The PDK used here is ASAP7 with modified .lib files: the timing, capacitance and power values were changed, while the .lef, .gds and wire RC files are unchanged. All results below are for the modified .lib, and differ from what the original PDK gives.

$ cat config.mk
export PLATFORM = asap7
export DESIGN_NAME = rect_fill_engine
export DESIGN_NICKNAME = d
export VERILOG_FILES = /design/src/rtl/fill_pkg.sv /design/src/rtl/rect_fill_mask.sv /design/src/rtl/rect_fill_engine.sv
export SDC_FILE = /design/constraint.sdc
export NUM_CORES = 1
export LEC_CHECK = 0
export BC_NLDM_LIB_FILES = /design/modified/asap7sc7p5t_AO_RVT_FF_nldm_211120.lib /design/modified/asap7sc7p5t_INVBUF_RVT_FF_nldm_220122.lib /design/modified/asap7sc7p5t_OA_RVT_FF_nldm_211120.lib /design/modified/asap7sc7p5t_SIMPLE_RVT_FF_nldm_211120.lib /design/modified/asap7sc7p5t_SEQ_RVT_FF_nldm_220123.lib
export CAP_MARGIN = 30
export CORE_ASPECT_RATIO = 0.6
export CORE_MARGIN = 1
export CORE_UTILIZATION = 40
export CORNER = BC
export CTS_CLUSTER_SIZE = 28
export DETAILED_ROUTE_END_ITERATION = 12
export DONT_BUFFER_PORTS = 1
export HOLD_SLACK_MARGIN = 8.0
export PLACE_DENSITY = 0.55
export SYNTH_ARGS = -nofsm -noshare
export SYNTH_HDL_FRONTEND = slang
export SYNTH_SLANG_ARGS = --single-unit
export TNS_END_PERCENT = 10
$ cat constraint.sdc
# times in ps, capacitances in fF
create_clock -name clk -period 520 [get_ports clk]
set_input_delay 78 -clock clk [delete_from_list [all_inputs] [get_ports clk]]
set_output_delay 78 -clock clk [all_outputs]
set_load 1 [all_outputs]
$ cat src/rtl/fill_pkg.sv
// Shared encodings and geometry constants for the rectangle fill engine.
package fill_pkg;

    typedef enum logic [1:0] {
        IDLE  = 2'd0,
        CHECK = 2'd1,
        REQ   = 2'd2,
        DATA2 = 2'd3
    } fill_state_e;

    localparam int PIX_PER_BURST = 8;
    localparam int PIX_PER_WORD  = 4;
    localparam int BYTES_PER_PIX = 4;

    localparam logic [15:0] MASK_ALL  = 16'hFFFF;
    localparam logic [15:0] MASK_NONE = 16'h0000;

endpackage

$ cat src/rtl/rect_fill_mask.sv
// Byte write mask for one 4-pixel word: a pixel outside [x0,x1] gets its whole nibble set.
module rect_fill_mask
    import fill_pkg::*;
#(
    parameter int X_W = 10
) (
    input  logic [X_W-1:0] base_i,
    input  logic [X_W-1:0] x0_i,
    input  logic [X_W-1:0] x1_i,
    output logic [15:0]    mask_o
);

    logic [X_W:0] col;

    // One extra bit on the column so base+k cannot wrap at the top of the range.
    always_comb begin
        mask_o = MASK_NONE;
        col    = '0;
        for (int k = 0; k < PIX_PER_WORD; k++) begin
            col = {1'b0, base_i} + (X_W+1)'(k);
            if (col < {1'b0, x0_i} || col > {1'b0, x1_i})
                mask_o[k*BYTES_PER_PIX +: BYTES_PER_PIX] = '1;
        end
    end

endmodule

$ cat src/rtl/rect_fill_engine.sv
// Fills an inclusive rectangle of a frame buffer with one colour as 8-pixel DDR2 bursts
// (one address push followed by two masked 128-bit data words).
module rect_fill_engine
    import fill_pkg::*;
#(
    parameter int FRAME_W = 800,
    parameter int FRAME_H = 600,
    parameter int X_W     = 10,
    parameter int Y_W     = 10,
    parameter int ADDR_W  = 31
) (
    input  logic              clk,
    input  logic              rst,
    input  logic              valid,
    input  logic [23:0]       color,
    input  logic [X_W-1:0]    x0,
    input  logic [X_W-1:0]    x1,
    input  logic [Y_W-1:0]    y0,
    input  logic [Y_W-1:0]    y1,
    input  logic [5:0]        frame_id,
    input  logic              af_full,
    input  logic              wdf_full,
    output logic              af_wr_en,
    output logic [ADDR_W-1:0] af_addr_din,
    output logic              wdf_wr_en,
    output logic [127:0]      wdf_din,
    output logic [15:0]       wdf_mask_din,
    output logic              ready,
    output logic              done
);

    localparam logic [X_W-1:0] X_MAX   = X_W'(FRAME_W - 1);
    localparam logic [Y_W-1:0] Y_MAX   = Y_W'(FRAME_H - 1);
    localparam logic [X_W-1:0] BURST_M = ~X_W'(PIX_PER_BURST - 1);
    localparam int             USED_W  = 6 + Y_W + (X_W - 3) + 2;

    fill_state_e    state_q, state_d;
    logic [X_W-1:0] x_q, x_d;
    logic [Y_W-1:0] y_q, y_d;
    logic           done_q, done_d;

    logic [X_W-1:0] x0_q, x1_q;
    logic [Y_W-1:0] y0_q, y1_q;
    logic [23:0]    color_q;
    logic [5:0]     frame_q;

    logic [X_W-1:0] x0_al, x1_al, word_base;
    logic [15:0]    word_mask;

    assign ready = (state_q == IDLE);
    assign done  = done_q;
    assign x0_al = x0_q & BURST_M;
    assign x1_al = x1_q & BURST_M;

    // Command registers; far bounds are clipped to the frame so bursts never leave it.
    always_ff @(posedge clk or posedge rst) begin
        if (rst) begin
            x0_q    <= '0;
            x1_q    <= '0;
            y0_q    <= '0;
            y1_q    <= '0;
            color_q <= '0;
            frame_q <= '0;
        end else if (valid && ready) begin
            x0_q    <= x0;
            x1_q    <= (x1 > X_MAX) ? X_MAX : x1;
            y0_q    <= y0;
            y1_q    <= (y1 > Y_MAX) ? Y_MAX : y1;
            color_q <= color;
            frame_q <= frame_id;
        end
    end

    always_ff @(posedge clk or posedge rst) begin
        if (rst) begin
            state_q <= IDLE;
            x_q     <= '0;
            y_q     <= '0;
            done_q  <= 1'b0;
        end else begin
            state_q <= state_d;
            x_q     <= x_d;
            y_q     <= y_d;
            done_q  <= done_d;
        end
    end

    always_comb begin
        state_d   = state_q;
        x_d       = x_q;
        y_d       = y_q;
        done_d    = 1'b0;
        af_wr_en  = 1'b0;
        wdf_wr_en = 1'b0;
        unique case (state_q)
            IDLE: if (valid) state_d = CHECK;
            CHECK: begin
                if (x0_q > x1_q || y0_q > y1_q) begin
                    done_d  = 1'b1;
                    state_d = IDLE;
                end else begin
                    x_d     = x0_al;
                    y_d     = y0_q;
                    state_d = REQ;
                end
            end
            // Address and word 0 go together so a burst is never split across stalls.
            REQ: begin
                af_wr_en  = !af_full && !wdf_full;
                wdf_wr_en = af_wr_en;
                if (af_wr_en) state_d = DATA2;
            end
            DATA2: begin
                wdf_wr_en = !wdf_full;
                if (wdf_wr_en) begin
                    state_d = REQ;
                    if (x_q == x1_al) begin
                        if (y_q == y1_q) begin
                            done_d  = 1'b1;
                            state_d = IDLE;
                        end else begin
                            x_d = x0_al;
                            y_d = y_q + Y_W'(1);
                        end
                    end else begin
                        x_d = x_q + X_W'(PIX_PER_BURST);
                    end
                end
            end
            default: state_d = IDLE;
        endcase
    end

    assign word_base = x_q + ((state_q == DATA2) ? X_W'(PIX_PER_WORD) : '0);

    rect_fill_mask #(.X_W(X_W)) u_mask (
        .base_i (word_base),
        .x0_i   (x0_q),
        .x1_i   (x1_q),
        .mask_o (word_mask)
    );

    assign wdf_mask_din = (state_q == REQ || state_q == DATA2) ? word_mask : MASK_ALL;
    assign wdf_din      = {PIX_PER_WORD{{8'h00, color_q}}};
    assign af_addr_din  = {{(ADDR_W-USED_W){1'b0}}, frame_q, y_q, x_q[X_W-1:3], 2'b00};

endmodule

$ cat asap7_excerpts/config.mk
# Excerpt of asap7/config.mk
# The design's config.mk overrides what is set with ?=.
export DONT_USE_CELLS          = *x1p*_ASAP7* *xp*_ASAP7*
export DONT_USE_CELLS          += SDF* ICG*
export IO_PLACER_H             ?= M4
export IO_PLACER_V             ?= M5
export PLACE_DENSITY ?= 0.60
export MIN_ROUTING_LAYER       ?= M2
export MIN_CLK_ROUTING_LAYER   ?= M4
export MAX_ROUTING_LAYER       ?= M7
$ cat asap7_excerpts/tech.lef
# Excerpt of asap7/lef/asap7_tech_1x_201209.lef
LAYER M1
  TYPE ROUTING ;
  DIRECTION VERTICAL ;
  PITCH 0.036 ;
  WIDTH 0.018 ;
END M1
LAYER M2
  TYPE ROUTING ;
  DIRECTION HORIZONTAL ;
  WIDTH 0.018 ;
  PITCH 0.045 0.036 ;
END M2
LAYER M3
  TYPE ROUTING ;
  DIRECTION VERTICAL ;
  PITCH 0.036 ;
  WIDTH 0.018 ;
END M3
LAYER M4
  TYPE ROUTING ;
  DIRECTION HORIZONTAL ;
  PITCH 0.048 ;
  WIDTH 0.024 ;
END M4
LAYER M5
  TYPE ROUTING ;
  DIRECTION VERTICAL ;
  PITCH 0.048 ;
  WIDTH 0.024 ;
END M5
LAYER M6
  TYPE ROUTING ;
  DIRECTION HORIZONTAL ;
  PITCH 0.064 ;
  WIDTH 0.032 ;
END M6
LAYER M7
  TYPE ROUTING ;
  DIRECTION VERTICAL ;
  PITCH 0.064 ;
  WIDTH 0.032 ;
  TYPE ROUTING ;
  DIRECTION VERTICAL ;
END M7
# Excerpt of asap7/lef/asap7sc7p5t_28_R_1x_220121a.lef
SITE asap7sc7p5t
  CLASS CORE ;
  SIZE 0.054 BY 0.270 ;
END asap7sc7p5t
$ cat asap7_excerpts/setRC.tcl
# Excerpt of asap7/setRC.tcl
# Resistance in kohm and capacitance in fF, per um of wire. Final timing uses extracted values instead.
set_layer_rc -layer M2 -resistance 4.62311E-02 -capacitance 1.84542E-01
set_layer_rc -layer M3 -resistance 3.63251E-02 -capacitance 1.53955E-01
set_layer_rc -layer M4 -resistance 2.03083E-02 -capacitance 1.89434E-01
set_layer_rc -layer M5 -resistance 1.93005E-02 -capacitance 1.71593E-01
set_layer_rc -layer M6 -resistance 1.18619E-02 -capacitance 1.76146E-01
set_layer_rc -layer M7 -resistance 1.25311E-02 -capacitance 1.47030E-01
set_wire_rc -signal -resistance 3.23151E-02 -capacitance 1.73323E-01
set_wire_rc -clock -resistance 5.13971E-02 -capacitance 1.44549E-01
$ cat asap7_excerpts/modified/cells.lib
/* modified .lib: these are not the original PDK's values */
/* An excerpt, not the whole library; the values are the modified ones that the flow read. It holds,
   for a selection of cell families, the type with the most instances after synthesis of the first
   run. It also covers part of the worst setup path after synthesis of the first run. Some of that
   path's arcs have their delay table, with only the index points near the path's slews and loads.
   Where several tables fit an arc's edges, the slowest sets its delay; tables that set no delay on
   this path are left out. The other tables are samples, cut to their first index points. Units and
   nominal conditions, the same in each file, are given once. Everything else is left out. */
/* /design/modified/asap7sc7p5t_AO_RVT_FF_nldm_211120.lib (modified) */
library (asap7sc7p5t_AO_RVT_FF_nldm_211120) {
  delay_model : table_lookup;
  capacitive_load_unit (1,ff);
  leakage_power_unit : "1pW";
  time_unit : "1ps";
  voltage_unit : "1V";
  nom_voltage : 0.77;
  lu_table_template (delay_template_7x7_x1) {
    variable_1 : input_net_transition;
    variable_2 : total_output_net_capacitance;
  }
  cell (AO21x1_ASAP7_75t_R) {
    area : 0.08748;
    leakage_power () {
      value : 98.4181;
    }
    pin (Y) {
      direction : output;
      function : "(A1 * A2) + (B)";
      timing () {
        related_pin : "A1";
        timing_sense : positive_unate;
        timing_type : combinational;
        cell_rise (delay_template_7x7_x1) {
          index_1 ("5, 10");
          index_2 ("0.72, 1.44, 2.88");
          values ( \
            "12.7977, 15.1586, 19.3874", \
            "13.709, 16.0737, 20.2968" \
          );
        }
      }
    }
    pin (A1) {
      direction : input;
      capacitance : 0.421605;
    }
    pin (A2) {
      direction : input;
      capacitance : 0.431238;
    }
    pin (B) {
      direction : input;
      capacitance : 0.431435;
    }
  }
}
/* /design/modified/asap7sc7p5t_INVBUF_RVT_FF_nldm_220122.lib (modified) */
library (asap7sc7p5t_INVBUF_RVT_FF_nldm_211120) {
  lu_table_template (delay_template_7x7_x1) {
    variable_1 : input_net_transition;
    variable_2 : total_output_net_capacitance;
  }
  power_lut_template (power_template_7x7_x1) {
    variable_1 : input_transition_time;
    variable_2 : total_output_net_capacitance;
  }
  cell (BUFx2_ASAP7_75t_R) {
    area : 0.0729;
    leakage_power () {
      value : 200.921;
    }
    pin (Y) {
      direction : output;
      function : "A";
      timing () {
        related_pin : "A";
        timing_sense : positive_unate;
        timing_type : combinational;
        cell_fall (delay_template_7x7_x1) {
          index_1 ("5, 10, 20");
          index_2 ("1.44, 2.88");
          values ( \
            "8.97472, 10.4557", \
            "10.0721, 11.5542", \
            "12.1663, 13.6542" \
          );
        }
      }
      internal_power () {
        related_pin : "A";
        rise_power (power_template_7x7_x1) {
          index_1 ("5, 10, 20");
          index_2 ("1.44, 2.88, 5.76");
          values ( \
            "0.252344, 0.26386, 0.276082", \
            "0.244791, 0.254818, 0.266454", \
            "0.238377, 0.245383, 0.251616" \
          );
        }
      }
    }
    pin (A) {
      direction : input;
      capacitance : 0.473174;
    }
  }
  cell (INVx1_ASAP7_75t_R) {
    area : 0.04374;
    leakage_power () {
      value : 40.4441;
    }
    pin (Y) {
      direction : output;
      function : "!A";
      timing () {
        related_pin : "A";
        timing_sense : negative_unate;
        timing_type : combinational;
        cell_rise (delay_template_7x7_x1) {
          index_1 ("5, 10");
          index_2 ("0.72, 1.44");
          values ( \
            "6.33211, 8.73981", \
            "8.13408, 10.7901" \
          );
        }
      }
    }
    pin (A) {
      direction : input;
      capacitance : 0.560647;
    }
  }
}
/* /design/modified/asap7sc7p5t_OA_RVT_FF_nldm_211120.lib (modified) */
library (asap7sc7p5t_OA_RVT_FF_nldm_211120) {
  lu_table_template (delay_template_7x7_x1) {
    variable_1 : input_net_transition;
    variable_2 : total_output_net_capacitance;
  }
  power_lut_template (power_template_7x7_x1) {
    variable_1 : input_transition_time;
    variable_2 : total_output_net_capacitance;
  }
  cell (OA211x2_ASAP7_75t_R) {
    area : 0.11664;
    pin (Y) {
      direction : output;
      function : "(A1 * B * C) + (A2 * B * C)";
      timing () {
        related_pin : "B";
        timing_sense : positive_unate;
        timing_type : combinational;
        when : "(A1 * A2 * C)";
        cell_fall (delay_template_7x7_x1) {
          index_1 ("5, 10");
          index_2 ("1.44, 2.88, 5.76");
          values ( \
            "18.1553, 20.1994, 23.4463", \
            "19.2797, 21.3214, 24.5757" \
          );
        }
      }
    }
    pin (A1) {
      direction : input;
      capacitance : 0.557401;
    }
    pin (A2) {
      direction : input;
      capacitance : 0.587532;
    }
    pin (B) {
      direction : input;
      capacitance : 0.450128;
    }
    pin (C) {
      direction : input;
      capacitance : 0.460679;
    }
  }
  cell (OA21x2_ASAP7_75t_R) {
    area : 0.10206;
    leakage_power () {
      value : 214.291;
    }
    pin (Y) {
      direction : output;
      function : "(A1 * B) + (A2 * B)";
      internal_power () {
        related_pin : "B";
        when : "(!A1 * A2)";
        rise_power (power_template_7x7_x1) {
          index_1 ("5, 10, 20");
          index_2 ("1.44, 2.88, 5.76");
          values ( \
            "0.210045, 0.219765, 0.230597", \
            "0.204337, 0.213413, 0.22482", \
            "0.199737, 0.206231, 0.210231" \
          );
        }
      }
    }
    pin (A1) {
      direction : input;
      capacitance : 0.636908;
    }
    pin (A2) {
      direction : input;
      capacitance : 0.667945;
    }
    pin (B) {
      direction : input;
      capacitance : 0.655411;
    }
  }
}
/* /design/modified/asap7sc7p5t_SIMPLE_RVT_FF_nldm_211120.lib (modified) */
library (asap7sc7p5t_SIMPLE_RVT_FF_nldm_250407) {
  lu_table_template (delay_template_7x7) {
    variable_1 : input_net_transition;
    variable_2 : total_output_net_capacitance;
  }
  cell (AND3x1_ASAP7_75t_R) {
    area : 0.08748;
    cell_leakage_power : 157.982;
    leakage_power () {
      value : 157.982;
    }
    pin (Y) {
      direction : output;
      function : "(A * B * C)";
      timing () {
        related_pin : "A";
        timing_sense : positive_unate;
        timing_type : combinational;
        cell_rise (delay_template_7x7) {
          index_1 ("5, 10");
          index_2 ("0.72, 1.44");
          values ( \
            "15.2327, 17.7084", \
            "16.4471, 18.909" \
          );
        }
      }
    }
    pin (A) {
      direction : input;
      capacitance : 0.646789;
    }
    pin (B) {
      direction : input;
      capacitance : 0.606323;
    }
    pin (C) {
      direction : input;
      capacitance : 0.638963;
    }
  }
  cell (MAJx2_ASAP7_75t_R) {
    area : 0.13122;
    cell_leakage_power : 268.737;
    leakage_power () {
      value : 268.737;
    }
    pin (Y) {
      direction : output;
      function : "(A * B) + (A * C) + (B * C)";
      timing () {
        related_pin : "B";
        timing_sense : positive_unate;
        timing_type : combinational;
        when : "(A * !C)";
        cell_fall (delay_template_7x7) {
          index_1 ("20, 40, 80");
          index_2 ("1.44, 2.88");
          values ( \
            "21.1637, 23.3127", \
            "25.664, 27.8894", \
            "32.0477, 34.3498" \
          );
        }
      }
    }
    pin (A) {
      direction : input;
      capacitance : 0.514869;
    }
    pin (B) {
      direction : input;
      capacitance : 0.975546;
    }
    pin (C) {
      direction : input;
      capacitance : 0.840107;
    }
  }
  cell (NAND2x1_ASAP7_75t_R) {
    area : 0.08748;
    cell_leakage_power : 153.348;
    leakage_power () {
      value : 153.348;
    }
    pin (Y) {
      direction : output;
      function : "(!A) + (!B)";
      timing () {
        related_pin : "A";
        timing_sense : negative_unate;
        timing_type : combinational;
        cell_rise (delay_template_7x7) {
          index_1 ("5, 10, 20");
          index_2 ("0.72, 1.44");
          values ( \
            "6.97945, 8.78148", \
            "8.45458, 10.2674", \
            "11.0649, 13.2218" \
          );
        }
      }
    }
    pin (A) {
      direction : input;
      capacitance : 0.884764;
    }
    pin (B) {
      direction : input;
      capacitance : 0.886051;
    }
  }
  cell (NOR2x1_ASAP7_75t_R) {
    area : 0.08748;
    cell_leakage_power : 96.7918;
    leakage_power () {
      value : 96.7918;
    }
    pin (Y) {
      direction : output;
      function : "(!A * !B)";
      timing () {
        related_pin : "B";
        timing_sense : negative_unate;
        timing_type : combinational;
        cell_fall (delay_template_7x7) {
          index_1 ("20, 40");
          index_2 ("2.88, 5.76");
          values ( \
            "13.1127, 18.9095", \
            "16.8062, 23.9854" \
          );
        }
      }
    }
    pin (A) {
      direction : input;
      capacitance : 1.05676;
    }
    pin (B) {
      direction : input;
      capacitance : 1.07106;
    }
  }
  cell (OR2x2_ASAP7_75t_R) {
    area : 0.08748;
    cell_leakage_power : 155.927;
    leakage_power () {
      value : 155.927;
    }
    pin (Y) {
      direction : output;
      function : "(A) + (B)";
      timing () {
        related_pin : "B";
        timing_sense : positive_unate;
        timing_type : combinational;
        cell_fall (delay_template_7x7) {
          index_1 ("5, 10");
          index_2 ("1.44, 2.88, 5.76");
          values ( \
            "17.1985, 19.7926, 24.1405", \
            "18.7786, 21.3773, 25.7229" \
          );
        }
      }
    }
    pin (A) {
      direction : input;
      capacitance : 0.465036;
    }
    pin (B) {
      direction : input;
      capacitance : 0.463354;
    }
  }
  cell (TIEHIx1_ASAP7_75t_R) {
    area : 0.04374;
    cell_leakage_power : 1.18484;
    leakage_power () {
      value : 1.18484;
    }
    pin (H) {
      direction : output;
      function : "1";
    }
  }
  cell (XNOR2x2_ASAP7_75t_R) {
    area : 0.16038;
    cell_leakage_power : 254.702;
    leakage_power () {
      value : 254.702;
    }
    pin (Y) {
      direction : output;
      function : "(A * B) + (!A * !B)";
      timing () {
        related_pin : "A";
        timing_sense : non_unate;
        timing_type : combinational;
        cell_rise (delay_template_7x7) {
          index_1 ("5, 10, 20");
          index_2 ("1.44, 2.88, 5.76");
          values ( \
            "15.9662, 17.7121, 20.8466", \
            "16.8558, 18.6059, 21.7373", \
            "18.4129, 20.1608, 23.3002" \
          );
        }
      }
    }
    pin (A) {
      direction : input;
      capacitance : 0.941549;
    }
    pin (B) {
      direction : input;
      capacitance : 0.882476;
    }
  }
}
/* /design/modified/asap7sc7p5t_SEQ_RVT_FF_nldm_220123.lib (modified) */
library (asap7sc7p5t_SEQ_RVT_FF_nldm_220123) {
  lu_table_template (delay_template_7x7) {
    variable_1 : input_net_transition;
    variable_2 : total_output_net_capacitance;
  }
  power_lut_template (passive_power_template_7x1) {
    variable_1 : input_transition_time;
  }
  cell (DFFASRHQNx1_ASAP7_75t_R) {
    area : 0.37908;
    leakage_power () {
      value : 257.406;
    }
    pin (QN) {
      direction : output;
      function : "IQN";
      timing () {
        related_pin : "CLK";
        timing_sense : non_unate;
        timing_type : rising_edge;
        cell_rise (delay_template_7x7) {
          index_1 ("5, 10");
          index_2 ("1.44, 2.88, 5.76, 11.52");
          values ( \
            "33.9997, 38.8965, 47.0261, 60.855", \
            "35.2808, 40.1801, 48.3079, 62.1679" \
          );
        }
      }
    }
    pin (CLK) {
      direction : input;
      capacitance : 0.437742;
      internal_power () {
        when : "(!D * !RESETN * !SETN * !QN)";
        rise_power (passive_power_template_7x1) {
          index_1 ("5, 10");
          values ( \
            "0.38802, 0.382406" \
          );
        }
      }
    }
    pin (D) {
      direction : input;
      capacitance : 0.542383;
    }
    pin (RESETN) {
      direction : input;
      capacitance : 0.698531;
    }
    pin (SETN) {
      direction : input;
      capacitance : 1.01308;
    }
    ff (IQN,IQNN) {
      clear : "!SETN";
      clocked_on : "CLK";
      next_state : "!D";
      preset : "!RESETN";
    }
  }
}
(results with the modified .lib)
# Word-level counts from Yosys, hierarchy flattened

Index checks and enable logic that the tools add are counted.
Widths: inputs -> output; s select.

Add/sub/neg operators: 6
Multiply operators: 0
Divide/modulo/power cells: 0
Magnitude comparators: 12
Eq/ne operators: 12
Shifts and indexed selects: 0
Multiplexer cells: 32
Bitwise logic cells: 0
Reduce and logical (&&, ||, !) cells: 15

Operators with widths:

| operator              | number |
|---|---|
| $mux 10               | 10 |
| $pmux 10 s2           | 2 |
| $gt 11x10->1          | 3 |
| $lt 11x10->1          | 3 |
| $gt 10x10->1          | 3 |
| $add 10x2->11 const B | 2 |
| $eq 10x10->1          | 2 |
| $gt 10x10->1 const B  | 2 |
| $mux 16               | 1 |
| $mux 4                | 4 |
| $mux 2                | 6 |
| $ne 2x2->1 const B    | 6 |
| $add 10x1->11 const B | 1 |
| $add 10x1->10 const B | 1 |
| $add 10x3->10         | 1 |
| $add 10x4->10 const B | 1 |
| $lt 10x10->1          | 1 |
| $pmux 2 s4            | 1 |
| $logic_or 1x1->1      | 6 |
| $mux 1                | 5 |
| $reduce_and 5->1      | 1 |
| $eq 2x2->1 const B    | 2 |
| $pmux 1 s2            | 2 |
| $reduce_and 4->1      | 1 |
| other kinds (8)       | 10 |

Bits in registers: 93
Bits in latches: 0
RAM bits: 0
ROM bits: 0
Bits of input ports: 75
Output and inout port bits: 179
Word-level logic and storage cells: 87
Memories: 0

# Logic depth before layout (Yosys ltp)

Gate-level depths: netlist of the first run.

Depth after elaboration: 8
Gate-level depth with buffers: 11
Mapped depth without buffers: 8

# Hierarchy

Synthesis of the first run repeated with hierarchy kept, for this count alone.

Cell total of the unflattened synthesis: 982
Area, all modules: 119.017 µm²

By module, submodules not included:

| module           | times used | cells each | area each (µm²) | sequential area each (µm²) |
|---|---|---|---|---|
| rect_fill_engine | 1          | 706        | 89.084          | 34.117 |
| rect_fill_mask   | 1          | 276        | 29.933          | 0.000 |

# Worst setup path after synthesis of the first run

Ideal clock, no wire load.

Path type: register to output
Start point: register state_q[1]
End point: output wdf_mask_din[1]
Arrival time: 207.7 ps
Slack: 234.3 ps
Cell stages (with the launch flop): 10
Buffers on the path: 1
Path through: DFFASRHQNx1 NOR2x1 MAJx2 OR2x2 OA211x2 OA21x2 OR4x1 OA211x2 OR3x1 BUFx2

Longest elaborated chain between the ends: 7
Elaborated cells between the ends (all ways): 10
Those cells by class: 1 x add/sub; 2 x order compare; 2 x eq/ne; 3 x mux; 2 x reduce/logical

RTL lines:

| what                                         | RTL line                                         | text |
|---|---|---|
| start: declaration                           | rect_fill_engine.sv:37                           | `fill_state_e state_q, state_d;` |
| start signal: assignment                     | rect_fill_engine.sv:81                           | `state_q <= state_d;` |
| $eq 2x2->1                                   | rect_fill_engine.sv:134, rect_fill_engine.sv:143 |  |
| $mux 3                                       | rect_fill_engine.sv:134                          | `assign word_base = x_q + ((state_q == DATA2) ? X_W'(PIX_PER_WORD) : '0);` |
| $add 10x3->10                                | rect_fill_engine.sv:134                          |  |
| $lt 10x10->1 or $gt 10x10->1 (tied branches) | rect_fill_mask.sv:21                             | `if (col < {1'b0, x0_i} \|\| col > {1'b0, x1_i})` |
| $logic_or 1x1->1                             | rect_fill_mask.sv:21                             |  |
| $mux 4                                       | rect_fill_mask.sv:21                             |  |
| $mux 16 *                                    | rect_fill_engine.sv:143                          | `assign wdf_mask_din = (state_q == REQ \|\| state_q == DATA2) ? word_mask : MASK_ALL;` |
| end: declaration                             | rect_fill_engine.sv:27                           | `output logic [15:0] wdf_mask_din,` |

Mark *: on every way between the ends. The rest lies on a longest branch, timed or not.

# Worst setup path after layout of the first run

Start point: register state_q[1]
End point: output wdf_mask_din[3]

The elaborated chain is that of the path after synthesis.

# Cells and area after synthesis of the first run, for the excerpt's cell types

Cells by type:

| library cell                  | number | area (µm²) |
|---|---|---|
| BUFx2                         | 165    | 12.028 |
| DFFASRHQNx1                   | 90     | 34.117 |
| INVx1                         | 84     | 3.674 |
| OA21x2                        | 68     | 6.940 |
| OR2x2                         | 59     | 5.161 |
| XNOR2x2                       | 27     | 4.330 |
| AO21x1                        | 27     | 2.362 |
| NAND2x1                       | 24     | 2.100 |
| AND3x1                        | 17     | 1.487 |
| MAJx2                         | 13     | 1.706 |
| OA211x2                       | 11     | 1.283 |
| NOR2x1                        | 8      | 0.700 |
| TIEHIx1                       | 1      | 0.044 |
| types not in the excerpt (36) | 154    | 17.744 |
| total                         | 748    | 93.676 |

# Slew, load and delay along the worst setup path after synthesis of the first run

Ideal clock, no wire load.

Path type: register to output
Launch clock arrival: 0.0 ps

Arc by arc:

| library cell | pins      | edge in and out | input slew (ps) | fanout | load capacitance (fF) | cell delay (ps) |
|---|---|---|---|---|---|---|
| DFFASRHQNx1  | CLK to QN | rise to rise    | 0.0             | 6      | 3.95                  | 40.6 |
| NOR2x1       | B to Y    | rise to fall    | 28.2            | 7      | 5.45                  | 20.3 |
| MAJx2        | B to Y    | fall to fall    | 26.9            | 1      | 0.46                  | 21.2 |
| OR2x2        | B to Y    | fall to fall    | 5.5             | 1      | 0.44                  | 15.6 |
| OA211x2      | B to Y    | fall to fall    | 5.9             | 1      | 0.64                  | 17.2 |
| OA21x2       | A1 to Y   | fall to fall    | 6.6             | 1      | 0.50                  | 11.1 |
| OR4x1        | C to Y    | fall to fall    | 4.1             | 1      | 0.45                  | 25.2 |
| OA211x2      | C to Y    | fall to fall    | 9.0             | 1      | 0.50                  | 18.8 |
| OR3x1        | B to Y    | fall to fall    | 6.3             | 4      | 2.42                  | 26.4 |
| BUFx2        | A to Y    | fall to fall    | 17.8            | 1      | 1.00                  | 11.2 |

Arrival time: 207.7 ps
Data required time: 442.0 ps
Slack: 234.3 ps

(results with the modified .lib)
==> results.json, run 1 <==
{
  "cts_setup_buffers": 0,
  "hold_class": "reg2reg",
  "setup_viol": 0,
  "startpoint_type": "flop",
  "fmax_mhz": 2520,
  "critPathKind": "reg2out",
  "critPathMaxStageDelay_ps": 59,
  "hold_buffers": 0,
  "maxSlewViolCount": 0,
  "worstMarginPinSlew_ps": 181,
  "crit-reg2reg-launch": "x0_q[7]",
  "nNetsFinal": 785,
  "dieArea_um2": 301,
  "ant_nets": 0,
  "crit_required_ps": 442,
  "design_area_um2": 90.8,
  "grt_use_total": 0.0839,
  "clock_sinks": 90,
  "grt_max_degree": 66,
  "ys_seq_elements": 90,
  "synth.cell_area_um2": 93.7,
  "ys_types": 49,
  "relSlewSlack": 0.434,
  "drtIter0Drc": 89,
  "yosysSeqAreaShare": 0.364,
  "worstPathCellList": "NOR2x1 > MAJx2 > OR2x2 > OA211x2 > OA21x2 > OR4x1 > OA211x2 > OR3x1",
  "finalClockSkew_ps": 2.97,
  "root_buffer": "BUFx4",
  "startpoint": "state_q[1]",
  "drt_first_pass_iters": 4,
  "globalRouteOverflowTotal": 0,
  "powerDensity_nw_per_um2": 19700,
  "hold_start": "y1_q[3]",
  "post-route-min-period_ps": 397,
  "drive_gt1_frac": 0.337,
  "register_area_um2": 34.1,
  "start_util": 0.409,
  "core_um2": 229,
  "ir_drop_uv": 4110,
  "wire_per_inst_um": 2.64,
  "via_per_inst": 7.59,
  "worstPathArrival_ps": 319,
  "die_w_um": 21.8,
  "final_cell_mix": "DFFASRHQNx1 (90), TIEHIx1 (90), INVx1 (83)",
  "clock_latency_ps": 32,
  "synthTopCellsByArea": "DFFASRHQNx1 (36%), BUFx2 (13%), OA21x2 (7.4%)",
  "io_pins": 254,
  "place_congestion": 0.576,
  "htree_num_levels": 3,
  "drc_errors": 0,
  "crit_path_frequent_cell": "OA211x2",
  "async_reset_ff_frac": 1.00,
  "timing.final.crit_share": 0.764,
  "vias": 6080,
  "postSynthAreaPerCell_um2": 0.125,
  "cts_tree": "built",
  "synthDominantCellAreaShare": 0.364,
  "hpwl_um": 1640,
  "yosys_warnings": 1,
  "rsz0062_at_grt": "no",
  "slowest_stage": "DFFASRHQNx1",
  "numPortBuffers": 0,
  "grt_pass1_wl_um": 3130,
  "ctsResizeCount": 0,
  "num_antenna_cells": 0,
  "worst-path-max-fanout": 25,
  "dominantRegCellSynth": "DFFASRHQNx1",
  "cap_violations": 0,
  "cts_buffers": 9,
  "fillers": 1105,
  "leakage_nw": 75.3,
  "die_y_um": 13.9,
  "synthCells": 748,
  "rows": 43,
  "grt_pass1_vias": 5430,
  "dpl-instance-area_um2": 88.6,
  "wirelength_um": 2110,
  "multi_input_area_um2": 41.9,
  "areaGrowthSynthToFinish_pct": -3.11,
  "clkTransAtPathRegs_ps": 13,
  "yosys.area.top_type": "DFFASRHQNx1",
  "hold_viol": 0,
  "endpoint_kind": "output port",
  "outcome": "finished, final reports clean",
  "fin_setup_tns_ps": 0,
  "cts.path.max_buffers": 2
}
==> cells in the mapped netlist, drive strengths merged, types with 5 or more instances <==
library cell and n:
OR3 24, OA211 11, OA22 5, OR4 5, XNOR2 28, INV 92
AND3 18, OA21 68, NOR2 8, AOI22 6, DFFASRHQN 90, AO21 27
MAJ 13, AO22 9, OAI21 13, AO32 9, AND4 9, NAND2 25
OR2 60, AO221 9, BUF 180, AND2 16
==> area by class of cell <==
cell class | instances | share of cell area
flip-flops and latches | 90 | 0.376
repair buffers | 3 | 0.00289
clock inverters | 3 | 0.00610
well taps | 86 | 0.0276
inverters | 92 | 0.0463
tie cells | 130 | 0.0627
multi-input cells | 384 | 0.461
clock buffers | 13 | 0.0173
==> worst max-delay path, delay by kind of cell, from the launching register on <==
| kind | cells | cell delay, ps |
|---|---|---|
| AO/OA/AOI/OAI | 3 | 48 |
| adder cells (fa/ha/maj) | 1 | 34 |
| flip-flops | 1 | 59 |
| AND/OR/NAND/NOR | 4 | 135 |
==> report_power, final <==
part | internal [mW] | total, mW | switching, mW
combinational | 0.507 | 0.930 | 0.423
clock | 0.0887 | 0.174 | 0.0857
sequential | 0.530 | 0.682 | 0.152
total | 1.12 | 1.79 | 0.661
==> kinds of logic after synthesis <==
family | after synthesis | share of synthesized area
buffers and inverters | 272 | 0.188
AOI/OAI and AO/OA | 172 | 0.211
and+or+nand+nor | 169 | 0.166
DFF | 90 | 0.364
xor gates and xnor gates | 30 | 0.0515
adders and majority gates | 13 | 0.0182
other | 2 | 0.000934
==> sequential cells by signal (all words and copies together) (netlist names) <==
register / count
done: 1
y1_q: 10
x1_q: 10
y_q: 10
x0_q: 10
color_q: 24
frame_q: 6
state_q: 2
x_q: 7
y0_q: 10
==> final timing paths <==
kind,to,slack (ps),cells after the start
min in group asynchronous,color_q[21],78,1
worst min register to register,y1_q[3],40,1
worst max register to register,y_q[2],265,8
worst max-delay path,wdf_mask_din[3],123,8
max in group asynchronous,x_q[6],361,2
worst min-delay path,y1_q[3],40,1
==> metrics by stage <==
step | cells | hold WS (ps) | util | power, mW | setup WS (ps)
5_1_grt | 801 | 41.5 | 0.397 | 1.85 | 114
6_report | 801 | 40.5 | 0.397 | 1.79 | 123
3_5_place_dp | 785 | 40.3 | 0.387 | 1.62 | 164
4_1_cts | 801 | 40.4 | 0.397 | 1.79 | 128
3_3_place_gp | 785 | 39.1 | 0.387 | 1.60 | 168
2_1_floorplan | 876 | 34.0 | - | 1.73 | 234
==> layer usage <==
| metal | wire length [um] | vias to the layer above | GRT usage | share of wire |
|---|---|---|---|---|
| M1 | - | 2117 | - | - |
| M2 | 905 | 3253 | 0.206 | 0.43 |
| M3 | 784 | 527 | 0.129 | 0.37 |
| M4 | 291 | 183 | 0.0512 | 0.14 |
| M5 | 131 | 0 | 0.0333 | 0.062 |
| M6 | 0 | 0 | 0 | 0 |
| M7 | 0 | - | 0 | 0 |
(Power assumes the default switching activity.)
==> run 2: changes to the inputs <==
clock period = 380 ps   (was 520 ps; I/O delays follow)
(results with the modified .lib)
==> results.json, run 2 (synthesis results as in run 1) <==
{
  "outcome": "finished, final reports clean",
  "drc_errors": 0,
  "fin_setup_tns_ps": 0,
  "post-route-min-period_ps": 330,
  "fillers": 1110,
  "worstPathCellList": "INVx1 > AND2x2 > MAJx2 > MAJx2 > MAJx2 > MAJx2 > AO21x1 > OR4x1",
  "ir_drop_uv": 6640,
  "cts_tree": "built",
  "final_cells": 802,
  "clkTransAtPathRegs_ps": 17,
  "maxSlewViolCount": 0,
  "nNetsFinal": 786,
  "path_delay_family": "simple AND/OR/NAND/NOR gates",
  "relSlewSlack": 0.410,
  "worst-r2r-setup-slack_ps": 126,
  "fmax_mhz": 3030,
  "register_area_um2": 34.1,
  "vias": 6134,
  "drtIter0Drc": 76,
  "largest_register_ff_count": 24,
  "cts_setup_buffers": 0,
  "utilization": 0.399,
  "endpoint_kind": "output port",
  "regMostFlops": "color_q",
  "grt_pass1_vias": 5402,
  "cts.path.max_buffers": 2,
  "cts_buffers": 9,
  "worstPathArrival_ps": 273,
  "crit_buf_inv": 1,
  "via_per_inst": 7.65,
  "startpoint_type": "flop",
  "critPathMaxStageDelay_ps": 58,
  "hold_slack_ps": 22.6,
  "critPathKind": "reg2out",
  "grt_max_degree": 47,
  "hold_viol": 0,
  "root_buffer": "BUFx4",
  "cap_violations": 0,
  "multi_input_area_um2": 41.9,
  "wire_per_inst_um": 2.66,
  "timing.final.crit_share": 0.868,
  "place_congestion": 0.574,
  "clock_sinks": 90,
  "setup_viol": 0,
  "core_um2": 229,
  "dp.cells": 786,
  "dieArea_um2": 301,
  "drive_gt1_frac": 0.338,
  "worstMarginPinSlew_ps": 189,
  "numPortBuffers": 0,
  "clock_latency_ps": 33,
  "powerDensity_nw_per_um2": 27400,
  "hold_class": "in2reg",
  "grt_pass1_wl_um": 3120,
  "start_util": 0.409,
  "leakage_nw": 77.1,
  "rsz0062_at_grt": "no",
  "totalPowerFinal_mw": 2.50,
  "final_cell_mix": "DFFASRHQNx1 (90), TIEHIx1 (90), INVx1 (83)",
  "wirelength_um": 2140,
  "slowest_stage": "DFFASRHQNx1",
  "grt_use_total": 0.0836,
  "worst-path-max-fanout": 11,
  "finalClockSkew_ps": 3.86,
  "die_y_um": 13.9,
  "htree_num_levels": 3,
  "ant_nets": 0,
  "num_antenna_cells": 0,
  "hpwl_um": 1660,
  "die_w_um": 21.8,
  "crit_path_frequent_cell": "MAJx2",
  "hold_buffers": 0,
  "rows": 43,
  "io_pins": 254,
  "drt_first_pass_iters": 4,
  "ctsResizeCount": 0,
  "globalRouteOverflowTotal": 0,
  "areaGrowthSynthToFinish_pct": -2.44,
  "crit_required_ps": 323
}
## run 2: cell types whose count changed in the layout (fill, tap and decap cells not counted)
cell,change
CKINVDCx6p67,-1
BUFx12,-1
INVx3,+1
CKINVDCx8,+1
INVx5,-2
BUFx6f,+1
BUFx24,+2
## run 2: worst paths after layout
| kind | startpoint | to | depth (start not counted) |
|---|---|---|---|
| max | x_q[3] | wdf_mask_din[13] | 8 |
| min | color[5] | color_q[5] | 1 |
| max reg2reg | x0_q[7] | y_q[3] | 8 |
| min reg2reg | y1_q[3] | y1_q[3] | 1 |
| max in group asynchronous | rst | x_q[5] | 2 |
| min in group asynchronous | rst | color_q[21] | 1 |
## run 2: area by class of cell
type,count,area share
repair buffers,4,0.00447
multi-input cells,384,0.458
clock buffers,14,0.0243
tie cells,130,0.0622
clock inverters,2,0.00431
flip-flops and latches,90,0.373
well taps,86,0.0274
inverters,92,0.0459
## run 2: power breakdown
part	switching (mW)	internal, mW
clock network	0.119	0.177
registers	0.207	0.724
logic	0.584	0.694
total	0.909	1.60
## run 2: per-layer routing
layer / wire (um) / GRT usage
M6: 0 / 0
M7: 0 / 0
M3: 786 / 0.125
M2: 908 / 0.208
M5: 126 / 0.0306
M4: 314 / 0.0552
## run 2: through the flow
step | setup slack (ps) | instance area [um2]
after floorplan | 115 | 99.3
after global placement | 89.3 | 88.8
after detailed placement | 84.5 | 88.8
after CTS | 48.6 | 91.4
after global routing | 37.2 | 91.4
final | 50.3 | 91.4
==> run 3: changes to the inputs <==
CORE_UTILIZATION = 54   (was 40)
PLACE_DENSITY = 0.7   (was 0.55)
(results with the modified .lib)
==> results.json, run 3 (synthesis results as in run 1) <==
{
  "drtIter0Drc": 138,
  "hold_buffers": 0,
  "relSlewSlack": 0.530,
  "io_pins": 254,
  "worstMarginPinSlew_ps": 150,
  "fillers": 873,
  "hold_start": "y1[3]",
  "dieArea_um2": 232,
  "ir_drop_uv": 4900,
  "place_congestion": 0.644,
  "clock_latency_ps": 32,
  "maxSlewViolCount": 0,
  "num_antenna_cells": 0,
  "final_cell_mix": "DFFASRHQNx1 (90), TIEHIx1 (90), INVx1 (83)",
  "die_w_um": 19.0,
  "cap_violations": 0,
  "rsz0062_at_grt": "no",
  "worst-r2r-setup-slack_ps": 127,
  "reg2reg_to": "y_q[8]",
  "wl_m3_um": 730,
  "final_cells": 789,
  "hold_class": "in2reg",
  "cts.path.max_buffers": 2,
  "root_buffer": "BUFx4",
  "cts_buffers": 9,
  "drt_first_pass_iters": 4,
  "finalClockSkew_ps": 2.76,
  "hpwl_um": 1580,
  "drc_errors": 0,
  "ant_nets": 0,
  "design_area_um2": 90.4,
  "crit-reg2reg-launch": "x0_q[7]",
  "critPathKind": "reg2out",
  "utilization": 0.534,
  "dpl-instance-area_um2": 88.5,
  "numPortBuffers": 0,
  "leakage_nw": 76.3,
  "fin_setup_tns_ps": 0,
  "die_y_um": 12.2,
  "htree_num_levels": 3,
  "grt_use_total": 0.105,
  "clock_sinks": 90,
  "core_um2": 169,
  "vias": 6237,
  "globalRouteOverflowTotal": 0,
  "setup_viol": 0,
  "outcome": "finished, final reports clean",
  "drive_gt1_frac": 0.337,
  "endpoint_kind": "output port",
  "cts_setup_buffers": 0,
  "regMostFlops": "color_q",
  "cts_tree": "built",
  "grt_max_degree": 63,
  "startpoint_type": "flop",
  "whs_path_depth": 2,
  "wirelength_um": 2020,
  "via_per_inst": 7.90,
  "reg2regPathDepth": 8,
  "largest_register_ff_count": 24,
  "grt_pass1_vias": 5522,
  "hold_viol": 0,
  "dp.cells": 775,
  "wl_m4_um": 387,
  "grt_pass1_wl_um": 3040,
  "worst-path-max-fanout": 11,
  "wire_per_inst_um": 2.56,
  "post-route-min-period_ps": 320,
  "fmax_mhz": 3120,
  "timing.final.crit_share": 0.843,
  "start_util": 0.553,
  "powerDensity_nw_per_um2": 27100,
  "areaGrowthSynthToFinish_pct": -3.47,
  "rows": 37,
  "hold_end": "y1_q[3]",
  "totalPowerFinal_mw": 2.45,
  "nNetsFinal": 787,
  "m2_length_um": 790,
  "crit_required_ps": 323,
  "worstPathArrival_ps": 263,
  "ctsResizeCount": 0,
  "clkTransAtPathRegs_ps": 14
}
[run 3: worst max-delay path by stage]
stage                    start          endpoint  cells past startpoint
floorplan           state_q[1]   wdf_mask_din[1]                      9
global placement        x_q[3]  wdf_mask_din[15]                      8
detailed placement      x_q[3]  wdf_mask_din[15]                      8
CTS                     x_q[3]  wdf_mask_din[15]                      8
global route            x_q[3]  wdf_mask_din[14]                      8
finish                  x_q[3]  wdf_mask_din[15]                      8
[run 3: final cells by class]
| class | instances | area (um2) | area share |
|---|---|---|---|
| Inverter | 92 | 4.20 | 0.0464 |
| Sequential cell | 90 | 34.1 | 0.377 |
| Clock buffer | 12 | 1.71 | 0.0189 |
| Timing Repair Buffer | 5 | 0.496 | 0.00548 |
| Tap cell | 74 | 2.16 | 0.0239 |
| Multi-Input combinational cell | 384 | 41.9 | 0.463 |
| Clock inverter | 2 | 0.204 | 0.00226 |
| Tie cell | 130 | 5.69 | 0.0629 |
[run 3: through the flow]
step	worst slack [ps]	hold WS (ps)
floorplan	115	34.0
global placement	96.0	38.3
detailed placement	92.7	38.8
CTS	58.5	23.9
global route	48.1	21.9
finish	59.7	24.6
[run 3: critical path: stages, from the launching register on]
cell	delay (ps)
DFFASRHQNx1	57
INVx1	28
AND2x2	23
MAJx2	17
MAJx2	16
MAJx2	16
MAJx2	15
AO21x1	18
OR4x1	39
[run 3: where the power goes]
part	switching [mW]	leakage [nW]	internal (mW)
combinational	0.580	58.0	0.695
clock	0.110	3.57	0.134
sequential	0.208	14.7	0.725
[run 3: metal layers]
layer,vias to the layer above,part of all wire,GRT usage
M5,2,0.055,0.0374
M6,0,0,0
M4,164,0.19,0.0668
M1,2119,-,-
M2,3257,0.39,0.268
M3,695,0.36,0.154
M7,-,0,0
